[config.mk]
export PLATFORM = ihp-sg13g2
export DESIGN_NAME = vagas_encoder_flat
export DESIGN_NICKNAME = d
export VERILOG_FILES = /design/src/rtl/vagas_encoder_pkg.sv /design/src/rtl/vagas_encoder_if.sv /design/src/rtl/vagas_debounce.sv /design/src/rtl/vagas_encoder.sv /design/src/flat_wrapper.sv
export SDC_FILE = /design/constraint.sdc
export NUM_CORES = 1
export LEC_CHECK = 0
export BUFFER_PORTS_ARGS = -buffer_cell sg13g2_buf_2
export CAP_MARGIN = 20
export CORE_ASPECT_RATIO = 0.7
export CORE_UTILIZATION = 30
export DETAILED_ROUTE_END_ITERATION = 6
export PLACE_DENSITY = 0.52
export SYNTH_ARGS = -nofsm -noshare
export SYNTH_HDL_FRONTEND = slang
export SYNTH_SLANG_ARGS = --single-unit
export TNS_END_PERCENT = 30
[constraint.sdc]
create_clock -name clk -period 1 [get_ports clk]
set_input_delay 0.15 -clock clk [delete_from_list [all_inputs] [get_ports clk]]
set_output_delay 0.15 -clock clk [all_outputs]
set_load 0.02 [all_outputs]
[src/rtl/vagas_encoder_pkg.sv]
// vagas_encoder_pkg: shared scan-state encodings, BCD threshold and space limit for vagas_encoder
package vagas_encoder_pkg;
  typedef enum logic {SCAN = 1'b0, PUBLISH = 1'b1} scan_state_t;
  localparam int BCD_TEN = 10;
  localparam int MAX_SPOTS = 15;
  function automatic logic [4:0] to_bcd(input logic [3:0] n);
    return (n >= 4'(BCD_TEN)) ? {1'b1, n - 4'(BCD_TEN)} : {1'b0, n};
  endfunction
endpackage

[src/rtl/vagas_encoder_if.sv]
// vagas_encoder_if: sensor lines in, BCD digit / status flags out
interface vagas_encoder_if #(parameter int N_SPOTS = 8);
  logic [N_SPOTS-1:0] sensor;
  logic A, B, C, D, dez, lotado, upd;
  modport master (output sensor, input A, B, C, D, dez, lotado, upd);
  modport slave (input sensor, output A, B, C, D, dez, lotado, upd);
endinterface

[src/rtl/vagas_debounce.sv]
// vagas_debounce: 2-flop sync plus optional debounce of one sensor line (VAGAS_DEBOUNCE_EN)
module vagas_debounce #(
  parameter int DEBOUNCE_CYC = 16
) (
  input  logic clk,
  input  logic rst_n,
  input  logic raw,
  output logic level
);
  logic s1, s2;
  if (DEBOUNCE_CYC < 1) begin : g_bad_cyc
    $error("DEBOUNCE_CYC must be at least 1");
  end
  always_ff @(posedge clk or negedge rst_n)
    if (!rst_n) {s2, s1} <= 2'b00;
    else {s2, s1} <= {s1, raw};
`ifdef VAGAS_DEBOUNCE_EN
  localparam int CW = $clog2(DEBOUNCE_CYC + 1);
  logic [CW-1:0] cnt;
  logic acc;
  // accept the new level on the DEBOUNCE_CYC-th consecutive differing cycle
  always_ff @(posedge clk or negedge rst_n)
    if (!rst_n) begin
      cnt <= '0;
      acc <= 1'b0;
    end else if (s2 == acc) cnt <= '0;
    else if (cnt == CW'(DEBOUNCE_CYC - 1)) begin
      acc <= s2;
      cnt <= '0;
    end else cnt <= cnt + 1'b1;
  assign level = acc;
`else
  assign level = s2;
`endif
endmodule

[src/rtl/vagas_encoder.sv]
// vagas_encoder: free-space counter with BCD output; debounce enabled by VAGAS_DEBOUNCE_EN
module vagas_encoder
  import vagas_encoder_pkg::*;
#(
  parameter int N_SPOTS = 8,
  parameter int DEBOUNCE_CYC = 16
) (
  input logic clk,
  input logic rst_n,
  vagas_encoder_if.slave bus
);
  localparam logic [3:0] LAST = 4'(N_SPOTS - 1);
  if (N_SPOTS < 1 || N_SPOTS > MAX_SPOTS) begin : g_bad_spots
    $error("N_SPOTS out of range");
  end
  logic [N_SPOTS-1:0] level;
  logic [15:0] lvl_pad;
  scan_state_t state, state_n;
  logic [3:0] idx, idx_n, acc, acc_n, digit, digit_n, prev, prev_n;
  logic dez, dez_n, lotado, lotado_n, upd, upd_n;
  for (genvar i = 0; i < N_SPOTS; i++) begin : g_deb
    vagas_debounce #(.DEBOUNCE_CYC(DEBOUNCE_CYC)) u_deb (
      .clk(clk), .rst_n(rst_n), .raw(bus.sensor[i]), .level(level[i])
    );
  end
  assign lvl_pad = 16'(level);
  always_ff @(posedge clk or negedge rst_n)
    if (!rst_n) begin
      state <= SCAN;
      idx <= '0;
      acc <= '0;
      digit <= '0;
      prev <= '0;
      dez <= 1'b0;
      lotado <= 1'b0;
      upd <= 1'b0;
    end else begin
      state <= state_n;
      idx <= idx_n;
      acc <= acc_n;
      digit <= digit_n;
      prev <= prev_n;
      dez <= dez_n;
      lotado <= lotado_n;
      upd <= upd_n;
    end
  always_comb begin
    state_n = state;
    idx_n = idx;
    acc_n = acc;
    {dez_n, digit_n} = {dez, digit};
    lotado_n = lotado;
    prev_n = prev;
    upd_n = 1'b0;
    if (state == SCAN) begin
      acc_n = acc + {3'b000, ~lvl_pad[idx]};
      idx_n = (idx == LAST) ? idx : idx + 4'd1;
      state_n = (idx == LAST) ? PUBLISH : SCAN;
    end else begin
      {dez_n, digit_n} = to_bcd(acc);
      lotado_n = (acc == 4'd0);
      upd_n = (acc != prev);
      prev_n = acc;
      acc_n = '0;
      idx_n = '0;
      state_n = SCAN;
    end
  end
  assign {bus.A, bus.B, bus.C, bus.D} = digit;
  assign bus.dez = dez;
  assign bus.lotado = lotado;
  assign bus.upd = upd;
endmodule
[src/flat_wrapper.sv]
// flat-port wrapper written by rule: the top's interface ports become plain ports
module vagas_encoder_flat import vagas_encoder_pkg::*;
#(
  parameter int N_SPOTS = 8,
  parameter int DEBOUNCE_CYC = 16
)
  (clk, rst_n, bus_sensor, bus_A, bus_B, bus_C, bus_D, bus_dez, bus_lotado, bus_upd);
  vagas_encoder_if #(.N_SPOTS(N_SPOTS)) bus_i ();
  input logic clk;
  input logic rst_n;
  input wire logic [$bits(bus_i.sensor)-1:0] bus_sensor;
  output wire logic [$bits(bus_i.A)-1:0] bus_A;
  output wire logic [$bits(bus_i.B)-1:0] bus_B;
  output wire logic [$bits(bus_i.C)-1:0] bus_C;
  output wire logic [$bits(bus_i.D)-1:0] bus_D;
  output wire logic [$bits(bus_i.dez)-1:0] bus_dez;
  output wire logic [$bits(bus_i.lotado)-1:0] bus_lotado;
  output wire logic [$bits(bus_i.upd)-1:0] bus_upd;
  assign bus_i.sensor = bus_sensor;
  assign bus_A = bus_i.A;
  assign bus_B = bus_i.B;
  assign bus_C = bus_i.C;
  assign bus_D = bus_i.D;
  assign bus_dez = bus_i.dez;
  assign bus_lotado = bus_i.lotado;
  assign bus_upd = bus_i.upd;
  vagas_encoder #(.N_SPOTS(N_SPOTS), .DEBOUNCE_CYC(DEBOUNCE_CYC)) u_core (.clk(clk), .rst_n(rst_n), .bus(bus_i));
endmodule
==> qor.csv, run 1 <==
stage;metric;value;unit
grt;grt_overflow;0;
timing;tightest_slew;0.2241;ns
routing;first_pass_iters;5;
setup_path;critPathCaptureType;flop;
setup_path;critPathMaxFanout;7;
setup_path;crit_end;u_core.acc[2]$_DFF_PN0_;
routing;wl_per_cell;22.16;um
routing;dr_wl_metal4;9;um
yosys;synth_warnings;1;
yosys;ys_seq_area_frac;0.6949;
place;gp_congestion;0.4938;
grt;grt_max_degree;9;
setup_path;required;1.10;ns
clocking;cts_tree;done;
setup_path;crit_path_start;u_core.idx[0]$_DFFE_PN0P_;
yosys;synthTopCellsByArea;dfrbpq_1 (69%), mux2_1 (3.7%), xnor2_1 (3.5%), o21ai_1 (2.9%), a21oi_1 (2.2%);
routing;metal3_length;1438;um
routing;vias;822;
yosys;synth_top_flop_cell;dfrbpq_1;
grt;grt_util_metal2;0.07754;
setup_path;crit_path_start_kind;flop;
finish;num-fill-cells;475;
finish;instances_no_fill;146;
die;rows;19;
die;die-area;15900;um^2
grt;grt_pass1_vias;882;
routing;routed_wirelength;3235;um
clocking;numCtsBuffers;9;
grt;grt_use_metal3;0.05732;
yosys;synth_top_area_cell;dfrbpq_1;
outcome;failed_checks;setup timing;
setup_path;reg2regPathDepth;6;
grt;antenna_found_initial;0;
timing;finalHoldViolations;0;
timing;slew_viol_final;0;
place;dp_hpwl;2287;um
yosys;synth_top_area_frac;0.6949;
setup_path;r2r_slack;-0.001;ns
pwr;ir_drop;0.01039;V
grt;grt_most_used_layer;Metal2;
timing;fin_skew;0.002657;ns
yosys;synth-seq-cells;35;
yosys;synth_fp_nets;110;
finish;final_util;0.3822;
timing;setup_viol;1;
timing;fin_crit_sh;1.001;
setup_path;reg2reg_from;u_core.idx[0]$_DFFE_PN0P_;
clocking;clockBufferDepth;2;
clocking;htree_levels;3;
routing;drc;0;
clocking;clk_pin_slew_worst_paths;0.04;ns
yosys;synth.distinct_cells;22;
yosys;syn_inst;100;
routing;drt-initial-drc-count;9;
grt;track_usage;0.03324;
die;ios;17;
setup_path;worstSetupPathType;reg -> reg;
run;cap_violations;0;
timing;period_needed;1.001;ns
finish;num_antenna_cells;0;
timing;fin_ws;-0.001422;ns
die;n_tap_cell;0;
finish;num-nets-final;153;
grt;grtUsagemetal4;0;
clocking;cts-root-buf;buf_4;
finish;drive_gt1_frac;0.2397;
die;die_x;143.4;um
die;die_y;110.9;um
yosys;synth_area;2468;um^2
routing;antenna_left;0;
hold_path;hold_class;in -> async;
clocking;numClockSinks;35;
die;core;7757;um^2
pwr;pwr_density_cell;1064;nW/um^2
place;dp.cells;124;
yosys;avgSynthCellArea;24.68;um^2
die;start_util;0.3181;
setup_path;r2r_end;u_core.acc[2]$_DFF_PN0_;
yosys;synth.most_common_cell;dfrbpq_1;
routing;metal2Wirelength;1787;um
place;pre_cts_ws;-0.07582;ns
timing;rsz0062_at_grt;true;
setup_path;worstPathArrival;1.10;ns
pwr;p_leak;0.3163;uW
routing;via_per_inst;5.630;
outcome;outcome;finished with violations;
yosys;synth_commonest_cells;dfrbpq_1 (35), o21ai_1 (8), a21oi_1 (6), inv_1 (6), xnor2_1 (6);
clocking;cts_setup_buffers;0;
timing;slew_headroom;0.9106;
timing;drv_fanout;0;
grt;grt_pass1_wl;5522;um
clocking;clk_latency;0.22;ns
pwr;p_total;3155;uW
timing;fmax;998.6;MHz
finish;area_growth;20.15;%
place;portBuffers;16;
## sequential cells by signal, summed over array words and instances, names as in the netlist
| name | flops |
|---|---|
| u_core.acc | 4 |
| u_core.bus.upd | 1 |
| u_core.bus.lotado | 1 |
| u_core.idx | 4 |
| u_core.state | 1 |
| u_core.g_deb.u_deb.level | 8 |
| u_core.digit | 3 |
| u_core.g_deb.u_deb.s1 | 8 |
| u_core.prev | 4 |
| u_core.bus.dez | 1 |
## how the worst min path moves through the flow
stage | startpoint | endpoint | slack [ns] | cells after the start
6_report | rst_n | u_core.prev[3]$_DFFE_PN0P_ | 0.17 | 1
5_1_grt | rst_n | u_core.prev[3]$_DFFE_PN0P_ | 0.15 | 1
4_1_cts | bus_sensor[4] | u_core.g_deb[4].u_deb.s1$_DFF_PN0_ | 0.003 | 1
3_5_place_dp | u_core.g_deb[2].u_deb.s1$_DFF_PN0_ | u_core.g_deb[2].u_deb.level$_DFF_PN0_ | 0.18 | 0
3_3_place_gp | u_core.g_deb[6].u_deb.s1$_DFF_PN0_ | u_core.g_deb[6].u_deb.level$_DFF_PN0_ | 0.18 | 0
2_1_floorplan | bus_sensor[0] | u_core.g_deb[0].u_deb.s1$_DFF_PN0_ | 0.18 | 0
## power breakdown
| group | internal, uW | switching, uW |
|---|---|---|
| sequential | 2100 | 70.7 |
| combinational | 180 | 153 |
| clock | 344 | 312 |
## layer usage
layer | up-vias | part of all wire
Metal4 | 0 | 0.0028
Metal5 | - | 0
Metal2 | 361 | 0.55
Metal1 | 459 | -
Metal3 | 2 | 0.44
## worst max-delay path, stage by stage, from the launching register on
cell	delay, ns
dfrbpq_2	0.23
mux4_1	0.24
nor2b_2	0.06
nor4_2	0.04
buf_8	0.09
or3_1	0.15
a21oi_2	0.08
## area by class of cell
cell class | instances | area (um^2) | area share
flip-flops and latches | 35 | 1716 | 0.5789
clock inverters | 5 | 27.22 | 0.009180
repair buffers | 36 | 381.0 | 0.1285
clock buffers | 9 | 130.6 | 0.04406
inverters | 6 | 32.66 | 0.01102
multi-input cells | 55 | 676.8 | 0.2283
## kinds of logic (layout without fill, tap and decap cells)
group,Yosys count,in the layout,synth area share
buffers and inverters,10,56,0.04044
DFF,35,35,0.6949
xor gates and xnor gates,6,6,0.03529
muxes,8,8,0.06838
and+or+nand+nor,27,27,0.1096
AOI/OAI and AO/OA,14,14,0.05147
## layout by cell type, fill, tap and decap left out, drive strengths merged, types with 2 or more instances in the layout
cell type,synthesis,layout
o21ai,8,8
mux2,7,7
and2,2,2
a21oi,6,6
nand3,2,2
dlygate4sd3,0,8
nand2b,2,2
nand2,2,2
dfrbpq,35,35
nor2b,4,4
xnor2,6,6
buf,4,37
or3,4,4
inv,6,11
nor2,3,3
nor3,4,4
## stage by stage
stage / hold WS (ns) / cell area [um^2] / TNS [ns]
CTS: 0.003296 / 2830 / -0.02292
floorplan: 0.1822 / 2468 / -0.2363
global route: 0.1549 / 2965 / -0.1338
detailed placement: 0.1842 / 2651 / -0.1505
global placement: 0.1839 / 2651 / -0.01397
finish: 0.1703 / 2965 / -0.001422
## what timing repair did
item	in CTS	in global routing
hold buffers	0	8
setup endpoints to repair	4	4
pin swaps	1	3
hold endpoints to repair	0	8
resized for setup	4	1
(Power assumes the default switching activity.)
==> run 2, diff against run 1 <==
- BUFFER_PORTS_ARGS: -buffer_cell sg13g2_buf_2 -> unset
- CORE_ASPECT_RATIO: 0.7 -> unset
- CORE_UTILIZATION: 30 -> 53
- DONT_BUFFER_PORTS: unset -> 1
- PLACE_DENSITY: 0.52 -> 0.78
==> run 2 against run 1 <==
  * The flow still finishes with violations (setup timing)
  * Setup slack got worse by 0.036 ns
  * Cell count fell by 15%
  * Clock skew rose by 0.0045 ns
  * Final area fell by 8.3%
  * Sequential power rose by 2%
  * Global-route usage rose by 1.6 points
  * Fmax fell by 3.4%
  * Sequential share of layout area rose by 5.3 points
  * Critical path depth did not move
  * Non-clock buffer count fell by 22
  * Utilization rose by 24 points
  * Power fell by 7.9%
  * Largest power group unchanged
==> qor.csv, run 2 (same netlist as run 1, synthesis figures left out) <==
stage;metric;value;unit;change
outcome;outcome;finished with violations;;unchanged
outcome;failed_checks;setup timing;;unchanged
die;core;4349;um^2;was 7757 um^2
pwr;power_frac_seq;0.763;;was 0.687
setup_path;worstSetupPathType;reg -> reg;;unchanged
setup_path;critPathMaxFanout;7;;unchanged
clocking;numCtsBuffers;9;;unchanged
setup_path;reg2regPathDepth;6;;unchanged
setup_path;r2r_slack;-0.04;ns;was -0.001 ns
routing;antenna_left;0;;unchanged
place;dp_hpwl;1818;um;was 2287 um
setup_path;required;1.12;ns;was 1.10 ns
finish;final_cell_area;2718;um^2;was 2965 um^2
hold_path;hold_class;in -> async;;unchanged
finish;num-fill-cells;195;;was 475
routing;via_per_inst;6.226;;was 5.630
timing;tightest_slew;0.1686;ns;was 0.2241 ns
timing;finalHoldViolations;0;;unchanged
setup_path;critPathCaptureType;flop;;unchanged
clocking;clockBufferDepth;2;;unchanged
finish;final_cell_mix;dfrbpq_1 (34), inv_1 (11), buf_2 (11);;was dfrbpq_1 (34), buf_2 (17), inv_1 (11)
finish;drive_gt1_frac;0.1613;;was 0.2397
timing;setup_viol;4;;was 1
setup_path;worstPathArrival;1.16;ns;was 1.10 ns
clocking;hold_buffers;8;;was 0
grt;grt_overflow;0;;unchanged
clocking;clk_latency;0.24;ns;was 0.22 ns
timing;fin_crit_sh;1.037;;was 1.001
setup_path;crit_end;u_core.acc[2]$_DFF_PN0_;;unchanged
routing;vias;772;;was 822
die;die_x;103.2;um;was 143.4 um
pwr;netSwitchingFraction;0.1719;;was 0.1698
timing;fin_skew;0.007190;ns;was 0.002657 ns
finish;num-nets-final;131;;was 153
setup_path;reg2reg_from;u_core.idx[0]$_DFFE_PN0P_;;unchanged
timing;slew_viol_final;0;;unchanged
routing;routed_wirelength;3204;um;was 3235 um
die;ios;17;;unchanged
timing;period_needed;1.037;ns;was 1.001 ns
timing;rsz0062_at_grt;true;;unchanged
finish;num_antenna_cells;0;;unchanged
run;cap_violations;0;;unchanged
die;rows;17;;was 19
grt;grt_max_degree;36;;was 9
grt;track_usage;0.04943;;was 0.03324
die;die_y;103.2;um;was 110.9 um
setup_path;r2r_end;u_core.acc[2]$_DFF_PN0_;;unchanged
clocking;clk_pin_slew_worst_paths;0.06;ns;was 0.04 ns
pwr;pwr-share-clk;0.170;;was 0.208
pwr;combPwrFrac;0.067;;was 0.106
clocking;cts-root-buf;buf_2;;was buf_4
die;die-area;10660;um^2;was 15900 um^2
die;n_tap_cell;0;;unchanged
place;portBuffers;0;;was 16
routing;first_pass_iters;4;;was 5
finish;area_growth;10.15;%;was 20.15%
pwr;switchingPower;499.4;uW;was 535.9 uW
grt;grt_pass1_vias;794;;was 882
clocking;numClockSinks;35;;unchanged
timing;fmax;964.3;MHz;was 998.6 MHz
place;dp.cells;101;;was 124
place;gp_congestion;0.4832;;was 0.4938
finish;final_common_cell;dfrbpq_1;;unchanged
routing;drc;0;;unchanged
timing;drv_fanout;0;;unchanged
die;start_util;0.5674;;was 0.3181
routing;wl_per_cell;25.84;um;was 22.16 um
place;placed_cell_area;2439;um^2;was 2651 um^2
place;pre_cts_ws;-0.09229;ns;was -0.07582 ns
finish;final_util;0.6249;;was 0.3822
pwr;pwr_density_cell;1069;nW/um^2;was 1064 nW/um^2
finish;instances_no_fill;124;;was 146
pwr;intPower;2406;uW;was 2619 uW
grt;grt_pass1_wl;5270;um;was 5522 um
timing;whs;0.001686;ns;was 0.1703 ns
routing;drt-initial-drc-count;77;;was 9
setup_path;crit_path_start_kind;flop;;unchanged
timing;slew_headroom;0.9328;;was 0.9106
pwr;p_leak;0.1210;uW;was 0.3163 uW
timing;fin_ws;-0.03702;ns;was -0.001422 ns
clocking;cts_tree;done;;unchanged
pwr;ir_drop;0.006259;V;was 0.01039 V
clocking;htree_levels;3;;unchanged
grt;antenna_found_initial;0;;unchanged
setup_path;crit_path_start;u_core.idx[0]$_DFFE_PN0P_;;unchanged
run 2: power groups by stage:
stage / clock [uW] / combinational [uW] / sequential, uW
2_1_floorplan: 0 / 151 / 2210
3_3_place_gp: 0 / 160 / 2240
3_5_place_dp: 0 / 165 / 2250
4_1_cts: 511 / 193 / 2220
5_1_grt: 579 / 222 / 2230
6_report: 493 / 196 / 2220
run 2: what timing repair did:
item,CTS,global route
pin swaps,1,1
hold endpoints to repair,8,30
endpoints found under the setup margin,4,4
setup buffers,2,1
resized for setup,6,0
run 2: layout make-up:
cell class | count | area [um^2] | area share
flip-flops and latches | 35 | 1716 | 0.6315
multi-input cells | 55 | 682.2 | 0.2510
repair buffers | 14 | 177.8 | 0.06542
clock buffers | 9 | 81.65 | 0.03004
inverters | 6 | 32.66 | 0.01202
clock inverters | 5 | 27.22 | 0.01001
run 2: through the flow:
step                      total power, uW  TNS (ns)
final                                2905  -0.06606
after global routing                 3032   -0.3073
after CTS                            2925  -0.03634
after detailed placement             2415   -0.3379
after global placement               2402   -0.1471
after floorplan                      2364   -0.2363
run 2: worst min path at each step:
| stage | end | slack, ns |
|---|---|---|
| 2_1_floorplan | u_core.g_deb[0].u_deb.s1$_DFF_PN0_ | 0.18 |
| 3_3_place_gp | u_core.g_deb[4].u_deb.s1$_DFF_PN0_ | 0.18 |
| 3_5_place_dp | u_core.g_deb[4].u_deb.s1$_DFF_PN0_ | 0.18 |
| 4_1_cts | u_core.acc[2]$_DFF_PN0_ | 0.009 |
| 5_1_grt | u_core.digit[2]$_DFFE_PN0P_ | -0.03 |
| 6_report | u_core.acc[2]$_DFF_PN0_ | 0.002 |
run 2: critical path, cell delays in order, from the launching register on:
cell and delay (ns):
dfrbpq_2 0.23, mux4_1 0.24, nor2b_2 0.06, nor4_2 0.04, buf_2 0.11, or3_1 0.16, a21oi_2 0.07
run 2: routing by layer:
layer / global-route usage / wire length [um] / up-vias
Metal1: - / - / 412
Metal2: 0.1355 / 1796 / 335
Metal3: 0.06859 / 1264 / 23
Metal4: 0.003215 / 141 / 2
Metal5: 0 / 2 / -
==> run 3, diff against run 2 <==
- ABC_AREA: unset -> 1
==> run 3 against run 2 <==
  * The run ends with fanout limit, setup timing unresolved
  * Wire length up 6.6%
  * Cell count up 18%
  * Register-to-register slack about the same
  * Worst hold slack better by 0.18 ns
  * Non-clock buffer count up 3
  * Power down 5.7%
  * Critical path type unchanged
  * Largest power group unchanged
==> qor.csv, run 3 <==
stage;metric;value;unit;change
outcome;outcome;finished with violations;;unchanged
outcome;failed_checks;fanout limit, setup timing;;was setup timing
routing;drt-initial-drc-count;83;;was 77
pwr;intPower;2282;uW;was 2406 uW
finish;instances_no_fill;146;;was 124
pwr;pwr_density_cell;987.1;nW/um^2;was 1069 nW/um^2
routing;vias;863;;was 772
place;placed_cell_area;2464;um^2;was 2439 um^2
timing;fin_skew;0.01015;ns;was 0.007190 ns
yosys;synthTopCellsByArea;dfrbpq_1 (70%), o21ai_1 (3.7%), inv_1 (2.7%), nor2_1 (2.4%), xor2_1 (2.4%);;was dfrbpq_1 (69%), mux2_1 (3.7%), xnor2_1 (3.5%), o21ai_1 (2.9%), a21oi_1 (2.2%)
place;dp.cells;118;;was 101
clocking;cts-root-buf;buf_2;;unchanged
routing;drc;0;;unchanged
yosys;synth_top_flop_cell;dfrbpq_1;;unchanged
yosys;synth_commonest_cells;dfrbpq_1 (35), inv_1 (12), o21ai_1 (10);;was dfrbpq_1 (35), o21ai_1 (8), a21oi_1 (6), inv_1 (6), xnor2_1 (6)
yosys;synth.most_common_cell;dfrbpq_1;;unchanged
pwr;ir_drop;0.006757;V;was 0.006259 V
grt;grt_overflow;0;;unchanged
grt;grt_most_used_layer;Metal2;;unchanged
clocking;htree_levels;3;;unchanged
timing;tightest_slew;0.5393;ns;was 0.1686 ns
die;n_tap_cell;0;;unchanged
die;ios;17;;unchanged
grt;grt_pass1_wl;5551;um;was 5270 um
yosys;synth.distinct_cells;21;;was 22
routing;metal2Wirelength;1904;um;was 1796 um
routing;first_pass_iters;4;;unchanged
routing;via_per_inst;5.911;;was 6.226
pwr;pwr-share-clk;0.182;;was 0.170
yosys;synth_fp_nets;126;;was 110
yosys;syn_inst;116;;was 100
clocking;cts_tree;done;;unchanged
finish;num_antenna_cells;0;;unchanged
setup_path;r2r_slack;-0.04;ns;about the same
clocking;clk_pin_slew_worst_paths;0.06;ns;about the same
pwr;p_leak;0.1156;uW;was 0.1210 uW
timing;slew_headroom;0.7849;;was 0.9328
setup_path;required;1.11;ns;was 1.12 ns
finish;num-nets-final;153;;was 131
pwr;power_frac_seq;0.764;;was 0.763
pwr;combPwrFrac;0.054;;was 0.067
timing;drv_fanout;2;;was 0
timing;finalHoldViolations;0;;unchanged
clocking;numCtsBuffers;9;;unchanged
hold_path;hold_class;reg -> reg;;was in -> async
setup_path;worstSetupPathType;reg -> reg;;unchanged
yosys;synth_warnings;1;;unchanged
yosys;synth-seq-cells;35;;unchanged
hold_path;min-delay-start;u_core.g_deb[0].u_deb.s1$_DFF_PN0_;;
clocking;clk_latency;0.24;ns;about the same
timing;fin_crit_sh;1.040;;was 1.037
grt;grt_pass1_vias;855;;was 794
clocking;numClockSinks;35;;unchanged
setup_path;critPathCaptureType;flop;;unchanged
place;portBuffers;0;;unchanged
grt;antenna_found_initial;0;;unchanged
grt;grtUsagemetal4;0;;was 0.003215
die;core;4349;um^2;unchanged
setup_path;reg2reg_from;u_core.idx[0]$_DFFE_PN0P_;;unchanged
finish;drive_gt1_frac;0.1575;;was 0.1613
routing;antenna_left;0;;unchanged
die;start_util;0.5632;;was 0.5674
grt;grt_util_metal2;0.1452;;was 0.1355
timing;period_needed;1.040;ns;was 1.037 ns
setup_path;crit_path_start_kind;flop;;unchanged
grt;track_usage;0.05064;;was 0.04943
yosys;synth_top_area_frac;0.7000;;was 0.6949
pwr;switchingPower;457.8;uW;was 499.4 uW
routing;routed_wirelength;3417;um;was 3204 um
yosys;synth_area;2449;um^2;was 2468 um^2
die;die_y;103.0;um;was 103.2 um
routing;dr_wl_metal4;136;um;was 141 um
pwr;netSwitchingFraction;0.1671;;was 0.1719
setup_path;cp_slowest_stage_delay;0.25;ns;was 0.24 ns
die;die_x;103.0;um;was 103.2 um
timing;fmax;961.5;MHz;was 964.3 MHz
routing;wl_per_cell;23.40;um;was 25.84 um
finish;area_growth;13.33;%;was 10.15%
routing;metal3_length;1359;um;was 1264 um
finish;final_util;0.6383;;was 0.6249
grt;grt_use_metal3;0.06787;;was 0.06859
grt;grt_max_degree;36;;unchanged
finish;final_cell_area;2776;um^2;was 2718 um^2
finish;final_common_cell;dfrbpq_1;;unchanged
clocking;clockBufferDepth;2;;unchanged
place;dp_hpwl;2155;um;was 1818 um
pwr;p_total;2740;uW;was 2905 uW
timing;rsz0062_at_grt;true;;unchanged
setup_path;worstPathArrival;1.15;ns;was 1.16 ns
timing;fin_setup_tns;-0.05678;ns;was -0.06606 ns
finish;final_cell_mix;dfrbpq_1 (33), inv_1 (17), o21ai_1 (10), dlygate4sd3_1 (10), buf_2 (9);;was dfrbpq_1 (34), inv_1 (11), buf_2 (11)
die;rows;17;;unchanged
yosys;ys_seq_area_frac;0.7000;;was 0.6949
setup_path;worstPathCellList;inv_4 -> nand2b_1 -> nand3_1 -> nand2_2 -> nand3_1 -> nand2_2 -> nor2_2 -> nand3_1 -> nor2b_1;;was mux4_1 -> nor2b_2 -> nor4_2 -> buf_2 -> or3_1 -> a21oi_2
yosys;avgSynthCellArea;21.12;um^2;was 24.68 um^2
setup_path;cpMaxStageDelayCell;dfrbpq_2;;was mux4_1
place;gp_congestion;0.4745;;was 0.4832
timing;setup_viol;4;;unchanged
timing;slew_viol_final;0;;unchanged
timing;fin_ws;-0.04001;ns;was -0.03702 ns
setup_path;cp_common_cell;nand3_1;;
die;die-area;10600;um^2;was 10660 um^2
yosys;synth_top_area_cell;dfrbpq_1;;unchanged
setup_path;critPathMaxFanout;8;;was 7
setup_path;crit_path_start;u_core.idx[0]$_DFFE_PN0P_;;unchanged
run;cap_violations;0;;unchanged
==> run 3: cell count changes after synthesis, moves of 5 or more <==
cell     change
xnor2_1      -6
nand2_2      +5
nor2_1       +5
inv_1        +6
nand2_1      +5
==> run 3: cell type report <==
type	instances	area [um^2]
fill	204	1573
clock inverter	5	27.22
clock buffer	9	81.65
timing repair buffer	17	214.1
inverter	15	97.98
sequential	35	1718
multi-input combinational	65	636.9
==> run 3: stage by stage <==
step                worst slack [ns]  hold slack, ns
global placement             0.01257          0.1824
floorplan                    0.08129          0.1822
CTS                         0.006538         0.01325
finish                      -0.04001          0.1866
global route                 -0.1417          0.1872
detailed placement          -0.05967          0.1824
==> run 3: power by group through the flow <==
stage,sequential (uW),clock (uW),combinational (uW)
after floorplan,2110,0,90.4
after detailed placement,2130,0,106
after CTS,2100,508,125
after global placement,2120,0,101
after global routing,2100,569,167
final,2090,498,148
==> run 3: critical path, delay by kind of cell, from the launching register on <==
| kind | cells | cell delay (ns) |
|---|---|---|
| buf+inv | 1 | 0.04 |
| simple gates | 8 | 0.63 |
| flops | 1 | 0.25 |
==> run 3: kinds of logic (layout without fill, tap and decap cells) <==
logic type | Yosys count | after routing | synth area share
flip-flops | 35 | 35 | 0.7000
XOR/XNOR | 4 | 4 | 0.02370
AND/OR/NAND/NOR | 43 | 43 | 0.1585
buffers and inverters | 16 | 46 | 0.04296
AO/OA/AOI/OAI | 17 | 17 | 0.06741
multiplexers | 1 | 1 | 0.007407
==> run 3: repair_timing <==
item                                    in CTS  in global routing
endpoints found under the setup margin       4                  5
endpoints found under the hold margin        8                 16
resized for setup                            2                  1
pin swaps                                    1                  0
hold buffers                                 8                  2
setup buffers                                2                  2
==> run 3: worst paths after layout <==
check,end,cells after the start
max in group asynchronous,u_core.g_deb[3].u_deb.s1$_DFF_PN0_,1
setup / recovery,u_core.acc[3]$_DFF_PN0_,9
setup reg to reg,u_core.acc[3]$_DFF_PN0_,9
min in group asynchronous,u_core.g_deb[0].u_deb.level$_DFF_PN0_,1
hold / removal,u_core.g_deb[0].u_deb.level$_DFF_PN0_,0
hold reg to reg,u_core.g_deb[0].u_deb.level$_DFF_PN0_,0
==> run 3: routing by layer <==
metal   share of wire  vias up
Metal1              -      463
Metal2           0.56      369
Metal3           0.40       29
Metal4          0.040        2
Metal5         0.0050        -
